==> config.mk <==
export PLATFORM = asap7
export DESIGN_NAME = sys_reset_ctrl
export DESIGN_NICKNAME = d
export VERILOG_FILES = /design/src/rtl/sys_reset_ctrl.sv
export SDC_FILE = /design/constraint.sdc
export NUM_CORES = 1
export LEC_CHECK = 0
export ABC_AREA = 0
export CAP_MARGIN = 20
export CELL_PAD_IN_SITES_DETAIL_PLACEMENT = 0
export CELL_PAD_IN_SITES_GLOBAL_PLACEMENT = 2
export CORE_MARGIN = 1.2
export CORE_UTILIZATION = 40
export CORNER = BC
export DETAILED_ROUTE_END_ITERATION = 6
export DONT_BUFFER_PORTS = 1
export GPL_TIMING_DRIVEN = 0
export PLACE_DENSITY = 0.8
export REMOVE_ABC_BUFFERS = 1
export SKIP_LAST_GASP = 1
export SYNTH_ARGS = -nofsm -noshare
export SYNTH_HDL_FRONTEND = slang
export SYNTH_SLANG_ARGS = --single-unit
==> constraint.sdc <==
# times in ps, capacitances in fF
create_clock -name clk_in -period 200 [get_ports clk_in]
set_input_delay 10 -clock clk_in [delete_from_list [all_inputs] [get_ports clk_in]]
set_output_delay 10 -clock clk_in [all_outputs]
set_load 2 [all_outputs]
==> src/rtl/sys_reset_ctrl.sv <==
// rtl/sys_reset_ctrl.sv - reset sequencer: pin sync, hold stretch, staggered per-channel release
//
// Purpose: turns the raw board reset into synchronised, stretched, staggered
// active-high resets, one per consumer. Adds software and watchdog reset
// sources and records the last reset cause and a saturating reset count.
//
// Ports:
//   clk_in      in   system clock, rising edge
//   sys_rstn    in   asynchronous active-low board reset
//   sw_rst_req  in   software reset request, level-sampled each edge
//   wdt_kick    in   watchdog service strobe (ignored when WDT_EN=0)
//   rst_out     out  per-channel active-high resets, bit 0 released first
//   ready       out  all channels released and sequencer in RUN
//   rst_cause   out  last reset cause: 00 pin, 01 software, 10 watchdog
//   rst_count   out  soft/watchdog resets since last pin reset, saturates at 255
module sys_reset_ctrl #(
  parameter int NUM_CH      = 2,
  parameter int HOLD_CYCLES = 50,
  parameter int STAGGER     = 4,
  parameter int SYNC_STAGES = 2,
  parameter int WDT_EN      = 0,
  parameter int WDT_CYCLES  = 1024
) (
  input  logic              clk_in,
  input  logic              sys_rstn,
  input  logic              sw_rst_req,
  input  logic              wdt_kick,
  output logic [NUM_CH-1:0] rst_out,
  output logic              ready,
  output logic [1:0]        rst_cause,
  output logic [7:0]        rst_count
);

  localparam int HW = $clog2(HOLD_CYCLES + 1);
  localparam int SW = $clog2(STAGGER + 1);
  localparam int WW = $clog2(WDT_CYCLES + 1);

  localparam logic [HW-1:0] HOLD_LAST = HW'(HOLD_CYCLES - 1);
  localparam logic [SW-1:0] STAG_LAST = SW'(STAGGER - 1);
  localparam logic [WW-1:0] WDT_LAST  = WW'(WDT_CYCLES - 1);

  localparam logic [1:0] CAUSE_PIN = 2'b00;
  localparam logic [1:0] CAUSE_SW  = 2'b01;
  localparam logic [1:0] CAUSE_WDT = 2'b10;

  typedef enum logic [1:0] {
    ST_SYNC    = 2'd0,
    ST_HOLD    = 2'd1,
    ST_RELEASE = 2'd2,
    ST_RUN     = 2'd3
  } state_e;

  state_e                 state_q, state_d;
  logic [SYNC_STAGES-1:0] sync_q,  sync_d;
  logic [HW-1:0]          hold_q,  hold_d;
  logic [SW-1:0]          stag_q,  stag_d;
  logic [WW-1:0]          wdt_q,   wdt_d;
  logic [NUM_CH-1:0]      rst_q,   rst_d;
  logic                   ready_q, ready_d;
  logic [1:0]             cause_q, cause_d;
  logic [7:0]             count_q, count_d;
  logic                   sw_hit;
  logic                   wdt_hit;

  always_ff @(posedge clk_in or negedge sys_rstn) begin
    if (!sys_rstn) begin
      state_q <= ST_SYNC;
      sync_q  <= '0;
      hold_q  <= '0;
      stag_q  <= '0;
      wdt_q   <= '0;
      rst_q   <= '1;
      ready_q <= 1'b0;
      cause_q <= CAUSE_PIN;
      count_q <= '0;
    end else begin
      state_q <= state_d;
      sync_q  <= sync_d;
      hold_q  <= hold_d;
      stag_q  <= stag_d;
      wdt_q   <= wdt_d;
      rst_q   <= rst_d;
      ready_q <= ready_d;
      cause_q <= cause_d;
      count_q <= count_d;
    end
  end

  always_comb begin
    state_d = state_q;
    sync_d  = {sync_q[SYNC_STAGES-2:0], 1'b1};
    hold_d  = hold_q;
    stag_d  = stag_q;
    wdt_d   = wdt_q;
    rst_d   = rst_q;
    ready_d = ready_q;
    cause_d = cause_q;
    count_d = count_q;

    sw_hit  = sw_rst_req && ((state_q == ST_RELEASE) || (state_q == ST_RUN));
    // A kick on the expiry edge clears the counter instead of firing.
    wdt_hit = (WDT_EN != 0) && (state_q == ST_RUN) && !wdt_kick && (wdt_q == WDT_LAST);

    case (state_q)
      ST_SYNC: begin
        // The chain only ever fills once after a pin reset, so the edge on
        // which its last stage rises is the start of the hold period.
        if (sync_d[SYNC_STAGES-1] && !sync_q[SYNC_STAGES-1]) begin
          state_d = ST_HOLD;
          hold_d  = '0;
        end
      end
      ST_HOLD: begin
        if (hold_q == HOLD_LAST) begin
          // Channels are released as a thermometer: shifting in a zero
          // drops the lowest still-asserted channel.
          rst_d  = rst_q << 1;
          stag_d = '0;
          if (rst_d == '0) begin
            state_d = ST_RUN;
            ready_d = 1'b1;
          end else begin
            state_d = ST_RELEASE;
          end
        end else begin
          hold_d = hold_q + 1'b1;
        end
      end
      ST_RELEASE: begin
        if (stag_q == STAG_LAST) begin
          rst_d  = rst_q << 1;
          stag_d = '0;
          if (rst_d == '0) begin
            state_d = ST_RUN;
            ready_d = 1'b1;
          end
        end else begin
          stag_d = stag_q + 1'b1;
        end
      end
      ST_RUN: begin
        if (WDT_EN != 0) begin
          wdt_d = wdt_kick ? '0 : wdt_q + 1'b1;
        end
      end
      default: state_d = ST_SYNC;
    endcase

    // Software request takes precedence over a coincident watchdog expiry;
    // either way the count moves by one.
    if (sw_hit || wdt_hit) begin
      state_d = ST_HOLD;
      hold_d  = '0;
      stag_d  = '0;
      wdt_d   = '0;
      rst_d   = '1;
      ready_d = 1'b0;
      cause_d = sw_hit ? CAUSE_SW : CAUSE_WDT;
      if (count_q != 8'hFF) begin
        count_d = count_q + 8'd1;
      end
    end
  end

  assign rst_out   = rst_q;
  assign ready     = ready_q;
  assign rst_cause = cause_q;
  assign rst_count = count_q;

endmodule
==> results of run 1 <==
-- metal layers --
metal / track usage / up-vias / part of all wire
M7: 0 / - / 0
M6: 0 / 0 / 0
M5: 0.0145 / 0 / 0.029
M4: 0.0120 / 13 / 0.062
M3: 0.104 / 54 / 0.48
M2: 0.112 / 727 / 0.42
M1: - / 508 / -
-- worst max path at each step --
stage,slack [ps],cells after the start,startpoint,end
after global placement,5,5,rst_count[1],rst_count[5]
after CTS,0.7,5,state_q[0],hold_q[3]
after detailed placement,4,5,rst_count[1],rst_count[5]
final,5,5,rst_count[0],rst_count[2]
after global routing,0.01,5,rst_count[0],rst_count[2]
after floorplan,12,5,rst_count[1],rst_count[5]
-- worst reg2reg max path, delay by kind of cell, from the launching register on --
family           cells  stage delay, ps
AND/OR/NAND/NOR      4             113
flip-flops           1              56
XOR/XNOR             1              16
-- layout make-up --
cell class / instances / share of cell area
inverters: 24 / 0.0485
clock inverters: 1 / 0.00373
flip-flops and latches: 25 / 0.404
multi-input cells: 82 / 0.361
clock buffers: 3 / 0.00933
tie cells: 27 / 0.0504
well taps: 50 / 0.0622
repair buffers: 17 / 0.0603
-- repair_timing --
item,in CTS,in global routing
setup buffers,1,7
endpoints found under the hold margin,35,0
hold buffers,9,0
pin swaps,0,1
endpoints found under the setup margin,1,9
-- metrics by stage --
step / power (uW) / setup WS, ps / cell area [um^2] / hold WS, ps / instances
5_1_grt: 712 / 0.0125 / 23.4 / 1.05 / 229
4_1_cts: 672 / 0.744 / 22.8 / 1.17 / 222
2_1_floorplan: 543 / 12.0 / 20.3 / -15.8 / 158
6_report: 685 / 5.09 / 23.4 / 1.37 / 229
3_5_place_dp: 573 / 3.70 / 21.7 / -9.39 / 208
3_3_place_gp: 569 / 5.14 / 21.7 / -8.48 / 208
-- registers in the layout, summed over array words and instances (netlist names) --
signal / count
rst_count: 8
hold_q: 6
stag_q: 3
rst_out: 2
state_q: 2
sync_q: 2
ready: 1
rst_cause: 1
-- layout by cell type (no fill, tap or decap), drive strengths merged, types with 2 or more instances in the layout --
cell type and instances:
AND4 5, AOI21 2, NOR2 7, DFFASRHQN 25, OA211 3, AO21 8, OA21 4, TIEHI 26
BUF 20, AND2 5, XNOR2 4, NAND2 11, INV 25, OR4 5, OR3 8, OAI21 8
AND3 6, OR5 3
-- kinds of logic (layout without fill, tap and decap cells) --
group	after synthesis	in the layout
AOI/OAI and AO/OA	27	27
xor gates and xnor gates	4	4
buffers and inverters	29	45
DFF	25	25
other	2	27
and+or+nand+nor	51	51
-- power breakdown --
group | leakage (uW) | internal (uW) | switching (uW)
Combinational | 0.00801 | 140 | 178
Sequential | 0.00286 | 231 | 50.8
Clock | 0.000196 | 24.2 | 61.0
==> flow_summary.yaml, run 1 <==
outcome:
  outcome: "finished, final reports clean"
yosys:
  synthArstFlopShare: 1.00
  synth-compound-area-share: 0.152
  ys_types: 29
  synth_top_area_cell: "DFFASRHQNx1"
  yosysWarnings: 1
  synth_xor_area_frac: 0.0350
  ys_top_cells_by_count: "DFFASRHQNx1 (25), INVx1 (22), NAND2x1 (10)"
  syn_inst: 138
  ys_seq_area_frac: 0.484
  synth_area_um2: 19.6
  synth_top_area_frac: 0.484
  ys_seq_elements: 25
  syn_area_per_cell_um2: 0.142
  synth_most_common_cell: "DFFASRHQNx1"
  synth_comb_area_leader: "simple AND/OR/NAND/NOR gates"
  synth_flop_cell: "DFFASRHQNx1"
  synth_fa_ha_area_frac: 0
  synthSimpleGateAreaFrac: 0.246
  synthTopCellsByArea: "DFFASRHQNx1 (48%), INVx1 (4.9%), OAI21x1 (4.8%), NAND2x1 (4.5%), AO21x1 (3.6%)"
global_routing:
  grt_overflow: 0
  grt_pass1_vias: 1261
  track_usage: 0.0499
  grt_pass1_wl_um: 573
  grt_max_degree: 24
finish:
  multi_input_area_um2: 8.47
  fillCellCount: 261
  utilization: 0.503
  synthToLayoutAreaGrowth_pct: 19.8
  nNetsFinal: 184
  drive_gt1_frac: 0.240
  register_area_um2: 9.48
  n_antenna_cell: 0
drt:
  wl_per_cell_um: 1.49
  firstDrtPassIters: 2
  wl_um: 341
  avgViaCountPerCell: 5.69
  drtIter0Drc: 13
  antenna_left: 0
  wl_m2_um: 144
  route.detailed.drc: 0
  vias: 1302
  route.m3.wl_um: 164
  wl_m4_um: 21
floorplan:
  fp-row-count: 25
  die_h_um: 9.39
  start_util: 0.419
  ios: 17
  die_x_um: 9.39
  dieArea_um2: 88.2
  core_um2: 46.7
power:
  vdd.ir_drop.worst_mv: 5.47
  power.density_mw_per_mm2: 29200
  p_leak_uw: 0.0111
critical_path:
  r2r-end: "rst_count[2]"
  r2r_slack_ps: 5
  r2r_cells: 5
  rr_startpoint: "rst_count[0]"
  critPathArrivalTime_ps: 222
  end_kind: "register"
  worstPathCellList: "OR4x1 > OR5x1 > NAND2x2 > OR3x2 > XNOR2x1"
  crit_fanout: 5
  cp-start-kind: "register"
  crit_family: "simple AND/OR/NAND/NOR gates"
  crit_buf_inv: 0
  slowest_stage: "DFFASRHQNx1"
  critPathKind: "reg -> reg"
  max_stage_delay_ps: 56
  crit_required_ps: 227
clocking:
  clk_latency_ps: 37
  cts_sinks: 25
  cts_resized: 0
  tritoncts: "built"
  ctsRootBufferMaster: "BUFx2"
  cts.htree.levels: 1
  cts_buffers: 3
  cts_buffer_depth: 2
  clk_pin_slew_ps: 33
placement:
  place.gp.congestion: 0.501
  place_hpwl_um: 242
  io_buffers: 0
job:
  cap_violations: 0
sta:
  clock_skew_ps: 3.68
  max_freq_mhz: 5130
  slew_headroom: 0.776
  hold_viol: 0
  finalSetupTns_ps: 0
  slew_violations: 0
  worst_pin_slew_ps: 71.7
  setup_viol: 0
  finalCritPeriodShare: 0.975
  rsz0062_at_grt: "false"
  finalCriticalPeriod_ps: 195
min_path:
  holdPathEnd: "stag_q[2]"
  hold_start: "sw_rst_req"
  holdCritPathClass: "in -> reg"
  hold_path_depth: 4
(Power assumes the default switching activity.)
==> run 2, diff against run 1 <==
Settings changed: ABC_AREA 0 to 1.
==> run 2 against run 1 <==
  * Sequential share of layout area down 5.5 points
  * Critical path depth up 2
  * Global-route usage about the same
  * First-iteration DRC count up 85%
  * Register-to-register slack better by 16 ps
  * Die area up 15%
  * Maximum frequency up 8.7%
  * Flip-flop and latch count unchanged
  * Clock power down 2%
  * Count of clock-buffer cells in the layout up 1
  * Largest power group unchanged
==> flow_summary.yaml, run 2 <==
placement:
  place_hpwl_um: 288
  place.gp.congestion: 0.554
  io_buffers: 0
min_path:
  holdPathEnd: "ready"
  holdCritPathClass: "in -> reg"
  hold_path_depth: 4
  hold_start: "sw_rst_req"
finish:
  fillCellCount: 301
  synthToLayoutAreaGrowth_pct: 15.0
  multi_input_area_um2: 12.1
  most-common-layout-cells: "TIEHIx1 (26), INVx1 (25), DFFASRHQNx1 (25)"
  drive_gt1_frac: 0.211
  nNetsFinal: 209
  largest_reg_flops: 8
  layout_commonest_cell: "TIEHIx1"
  register_area_um2: 9.48
  utilization: 0.488
  n_antenna_cell: 0
clocking:
  clk_pin_slew_ps: 31
  cts_sinks: 25
  tritoncts: "built"
  cts.htree.levels: 1
  clk_latency_ps: 37
  ctsRootBufferMaster: "BUFx2"
  cts_buffers: 3
  cts_buffer_depth: 2
yosys:
  synthArstFlopShare: 1.00
  ys_seq_elements: 25
  synth_area_um2: 23.6
  syn_area_per_cell_um2: 0.141
  ys_top_cells_by_count: "DFFASRHQNx1 (25), INVx1 (25), NAND2x1 (21)"
  synth_flop_cell: "DFFASRHQNx1"
  synth_top_area_frac: 0.402
  ys_seq_area_frac: 0.402
  yosysWarnings: 1
  ys_types: 26
  synth_top_area_cell: "DFFASRHQNx1"
  synthTopCellsByArea: "DFFASRHQNx1 (40%), NAND2x1 (7.8%), OAI21x1 (6.9%), NOR2x1 (6.3%), NAND3x1 (5.4%)"
  syn_inst: 167
global_routing:
  track_usage: 0.0498
  grt_pass1_vias: 1371
  grt_max_degree: 24
  grt_pass1_wl_um: 641
  grt_overflow: 0
sta:
  clock_skew_ps: 3.28
  hold_viol: 0
  finalCritPeriodShare: 0.897
  setup_viol: 0
  finalSetupTns_ps: 0
  finalCriticalPeriod_ps: 179
  slew_violations: 0
  max_freq_mhz: 5580
  worst_pin_slew_ps: 74.8
  hold_ws_ps: 3.43
  rsz0062_at_grt: "false"
  slew_headroom: 0.766
floorplan:
  core_um2: 55.5
  ios: 17
  fp-row-count: 27
  dieArea_um2: 101
  die_h_um: 10.1
  die_x_um: 10.1
  start_util: 0.424
drt:
  drtIter0Drc: 24
  firstDrtPassIters: 3
  wl_per_cell_um: 1.46
  vias: 1434
  antenna_left: 0
  wl_um: 377
  avgViaCountPerCell: 5.56
  route.detailed.drc: 0
power:
  p_leak_uw: 0.0122
  vdd.ir_drop.worst_mv: 5.61
  power.density_mw_per_mm2: 34900
critical_path:
  end_kind: "register"
  r2r-end: "stag_q[1]"
  cp-start-kind: "register"
  critPathKind: "reg -> reg"
  r2r_cells: 7
  crit_fanout: 4
  r2r_slack_ps: 21
  rr_startpoint: "hold_q[1]"
  crit_required_ps: 224
  critPathArrivalTime_ps: 203
outcome:
  outcome: "finished, final reports clean"
job:
  cap_violations: 0
-- run 2: changes by cell type after synthesis, sizes merged, moves of 7 or more --
cell / delta
AOI21: +7
NAND2: +12
INV: +8
NOR2: +16
XOR2: +9
NAND3: +8
OR3: -7
-- run 2: how the worst max path moves through the flow --
| stage | from | slack (ps) | depth (start not counted) | to |
|---|---|---|---|---|
| 2_1_floorplan | state_q[1] | 20 | 5 | hold_q[1] |
| 3_3_place_gp | state_q[1] | 10 | 5 | hold_q[1] |
| 3_5_place_dp | state_q[1] | 9 | 5 | hold_q[1] |
| 4_1_cts | state_q[1] | 6 | 5 | hold_q[1] |
| 5_1_grt | hold_q[1] | 14 | 7 | stag_q[1] |
| 6_report | hold_q[1] | 21 | 7 | stag_q[1] |
-- run 2: logic make-up (layout without fill, tap and decap cells) --
logic type	Yosys count	after routing	share of synthesized area
flops	25	25	0.402
compound gates	34	34	0.163
xor+xnor	9	9	0.0619
simple gates	62	62	0.287
buf+inv	35	47	0.0817
other cells	2	27	0.00371
-- run 2: metal layers --
layer / up-vias / wire (um) / GRT usage
M1: 558 / - / -
M2: 819 / 156 / 0.115
M3: 46 / 186 / 0.0984
M4: 11 / 25 / 0.0149
M5: 0 / 8 / 0.0142
M6: 0 / 0 / 0
M7: - / 0 / 0
-- run 2: layout make-up --
class	instances	area share
clock buffers	4	0.0108
inverters	32	0.0597
multi-input cells	105	0.445
flip-flops and latches	25	0.350
well taps	54	0.0581
tie cells	27	0.0436
repair buffers	11	0.0328
-- run 2: worst max-delay path, stage by stage (launching register included) --
cell	delay (ps)
DFFASRHQNx1	56
INVx2	12
NOR2x1	16
NAND2x1	14
NOR2x1	15
AOI21x1	22
NOR2x1	18
AOI21x1	12
-- run 2: power breakdown --
group          internal [uW]  total, uW  switching (uW)  leakage [uW]
Clock                   26.9       83.6            56.6      0.000174
Sequential               249        322            73.6       0.00279
Combinational            195        539             344       0.00923
-- run 2: repair_timing --
item	CTS	global route
setup buffers	0	2
resized for setup	0	0
endpoints found under the hold margin	31	0
setup endpoints to repair	0	2
hold buffers	9	0
-- run 2: stage by stage --
| step | total power, uW | setup WS (ps) | std cells | area, um^2 |
|---|---|---|---|---|
| after global placement | 842 | 10.0 | 243 | 25.9 |
| after floorplan | 802 | 20.3 | 189 | 24.3 |
| after global routing | 987 | 14.1 | 258 | 27.1 |
| final | 945 | 20.7 | 258 | 27.1 |
| after CTS | 938 | 5.78 | 256 | 26.9 |
| after detailed placement | 848 | 8.71 | 243 | 25.9 |
==> run 3, diff against run 2 <==
Settings changed: RECOVER_POWER from default to 100.
==> run 3 against run 2 <==
  * Non-clock buffer count unchanged
  * Flip-flop and latch count unchanged
  * Register-to-register slack worse by 3 ps
  * Wire length down 0.80%
  * Sequential share of layout area up 0.17 points
  * First-iteration DRC count unchanged
  * Critical endpoint unchanged
==> flow_summary.yaml, run 3 (same netlist as run 2, synthesis figures left out) <==
floorplan:
  fp-row-count: 27
  dieArea_um2: 101
  ios: 17
  die_h_um: 10.1
  die_x_um: 10.1
  core_um2: 55.5
  start_util: 0.424
placement:
  place.gp.congestion: 0.554
  io_buffers: 0
  place_area_um2: 25.9
  place_inst: 243
  place_hpwl_um: 288
drt:
  vias: 1430
  route.m3.wl_um: 184
  route.detailed.drc: 0
  antenna_left: 0
  wl_m2_um: 154
  avgViaCountPerCell: 5.54
  firstDrtPassIters: 2
  wl_per_cell_um: 1.45
  drtIter0Drc: 24
  wl_um: 374
  wl_m4_um: 26
finish:
  register_area_um2: 9.48
  nNetsFinal: 209
  most-common-layout-cells: "INVx1 (28), TIEHIx1 (26), DFFASRHQNx1 (25)"
  layout_commonest_cell: "INVx1"
  fin_area_um2: 27.0
  layout.cells.non_filler: 258
  drive_gt1_frac: 0.191
  largest_reg_flops: 8
  fillCellCount: 305
  synthToLayoutAreaGrowth_pct: 14.5
  n_antenna_cell: 0
  multi_input_area_um2: 12.1
sta:
  worst_pin_slew_ps: 74.0
  hold_viol: 0
  setup_viol: 0
  rsz0062_at_grt: "false"
  max_freq_mhz: 5470
  slew_violations: 0
  finalCriticalPeriod_ps: 183
  finalSetupTns_ps: 0
  slew_headroom: 0.769
  hold_ws_ps: 3.66
  clock_skew_ps: 3.17
  finalCritPeriodShare: 0.913
power:
  seq_power_share: 0.342
  power.density_mw_per_mm2: 34600
  combPwrFrac: 0.569
  power.share.clock: 0.089
  netSwitchingFraction: 0.504
  p_sw_uw: 470
  vdd.ir_drop.worst_mv: 5.38
  cellInternalPower_uw: 463
  p_leak_uw: 0.0120
global_routing:
  grt_pass1_vias: 1371
  grt_max_degree: 24
  grt_overflow: 0
  grt_pass1_wl_um: 641
  track_usage: 0.0498
clocking:
  cts.htree.levels: 1
  cts_buffers: 3
  clk_latency_ps: 37
  tritoncts: "built"
  clk_pin_slew_ps: 31
  ctsRootBufferMaster: "BUFx2"
  cts_resized: 0
  cts_buffer_depth: 2
  cts_sinks: 25
critical_path:
  crit_required_ps: 224
  critPathArrivalTime_ps: 207
  cp-start-kind: "register"
  end_kind: "register"
  r2r-end: "stag_q[1]"
  rr_startpoint: "hold_q[1]"
  crit_fanout: 4
  r2r_slack_ps: 17
  r2r_cells: 7
  critPathKind: "reg -> reg"
min_path:
  hold_path_depth: 4
  holdCritPathClass: "in -> reg"
  holdPathEnd: "ready"
  hold_start: "sw_rst_req"
job:
  cap_violations: 0
outcome:
  outcome: "finished, final reports clean"
## run 3: timing repair
item | CTS | global route
hold buffers | 9 | 0
endpoints found under the hold margin | 31 | 0
setup buffers | 0 | 2
endpoints found under the setup margin | 0 | 2
## run 3: area by class of cell
class / instances / share of cell area
Tap cell: 54 / 0.0584
Tie cell: 27 / 0.0438
Multi-Input combinational cell: 105 / 0.447
Timing Repair Buffer: 11 / 0.0303
Clock buffer: 4 / 0.0108
Inverter: 32 / 0.0584
Sequential cell: 25 / 0.351
## run 3: worst max path at each step
stage	from	end	slack (ps)	cells after the start
3_3_place_gp	state_q[1]	hold_q[1]	10	5
6_report	hold_q[1]	stag_q[1]	17	7
2_1_floorplan	state_q[1]	hold_q[1]	20	5
5_1_grt	hold_q[1]	stag_q[1]	10	7
3_5_place_dp	state_q[1]	hold_q[1]	9	5
4_1_cts	state_q[1]	hold_q[1]	6	5
## run 3: through the flow
step                      worst slack, ps  utilization  power [uW]
after floorplan                      20.3            -         802
after global placement               10.0        0.467         842
after detailed placement             8.71        0.467         848
after CTS                            5.78        0.484         938
after global routing                 9.81        0.486         978
final                                17.3        0.486         934
## run 3: power by group through the flow
stage	registers (uW)	logic [uW]	clock network [uW]
CTS	336	516	85.5
detailed placement	342	506	0
finish	320	531	83.3
global placement	340	502	0
global route	326	560	92.0
floorplan	334	467	0
## run 3: worst max-delay path: stages, from the launching register on
cell and delay (ps):
DFFASRHQNx1 54, INVx1 16, NOR2x1 17, NAND2x1 13
NOR2x1 15, AOI21x1 22, NOR2x1 18, AOI21x1 12
## run 3: layer usage
layer | part of all wire | global-route usage
M7 | 0 | 0
M3 | 0.49 | 0.0984
M2 | 0.41 | 0.115
M4 | 0.070 | 0.0149
M5 | 0.021 | 0.0142
M6 | 0 | 0
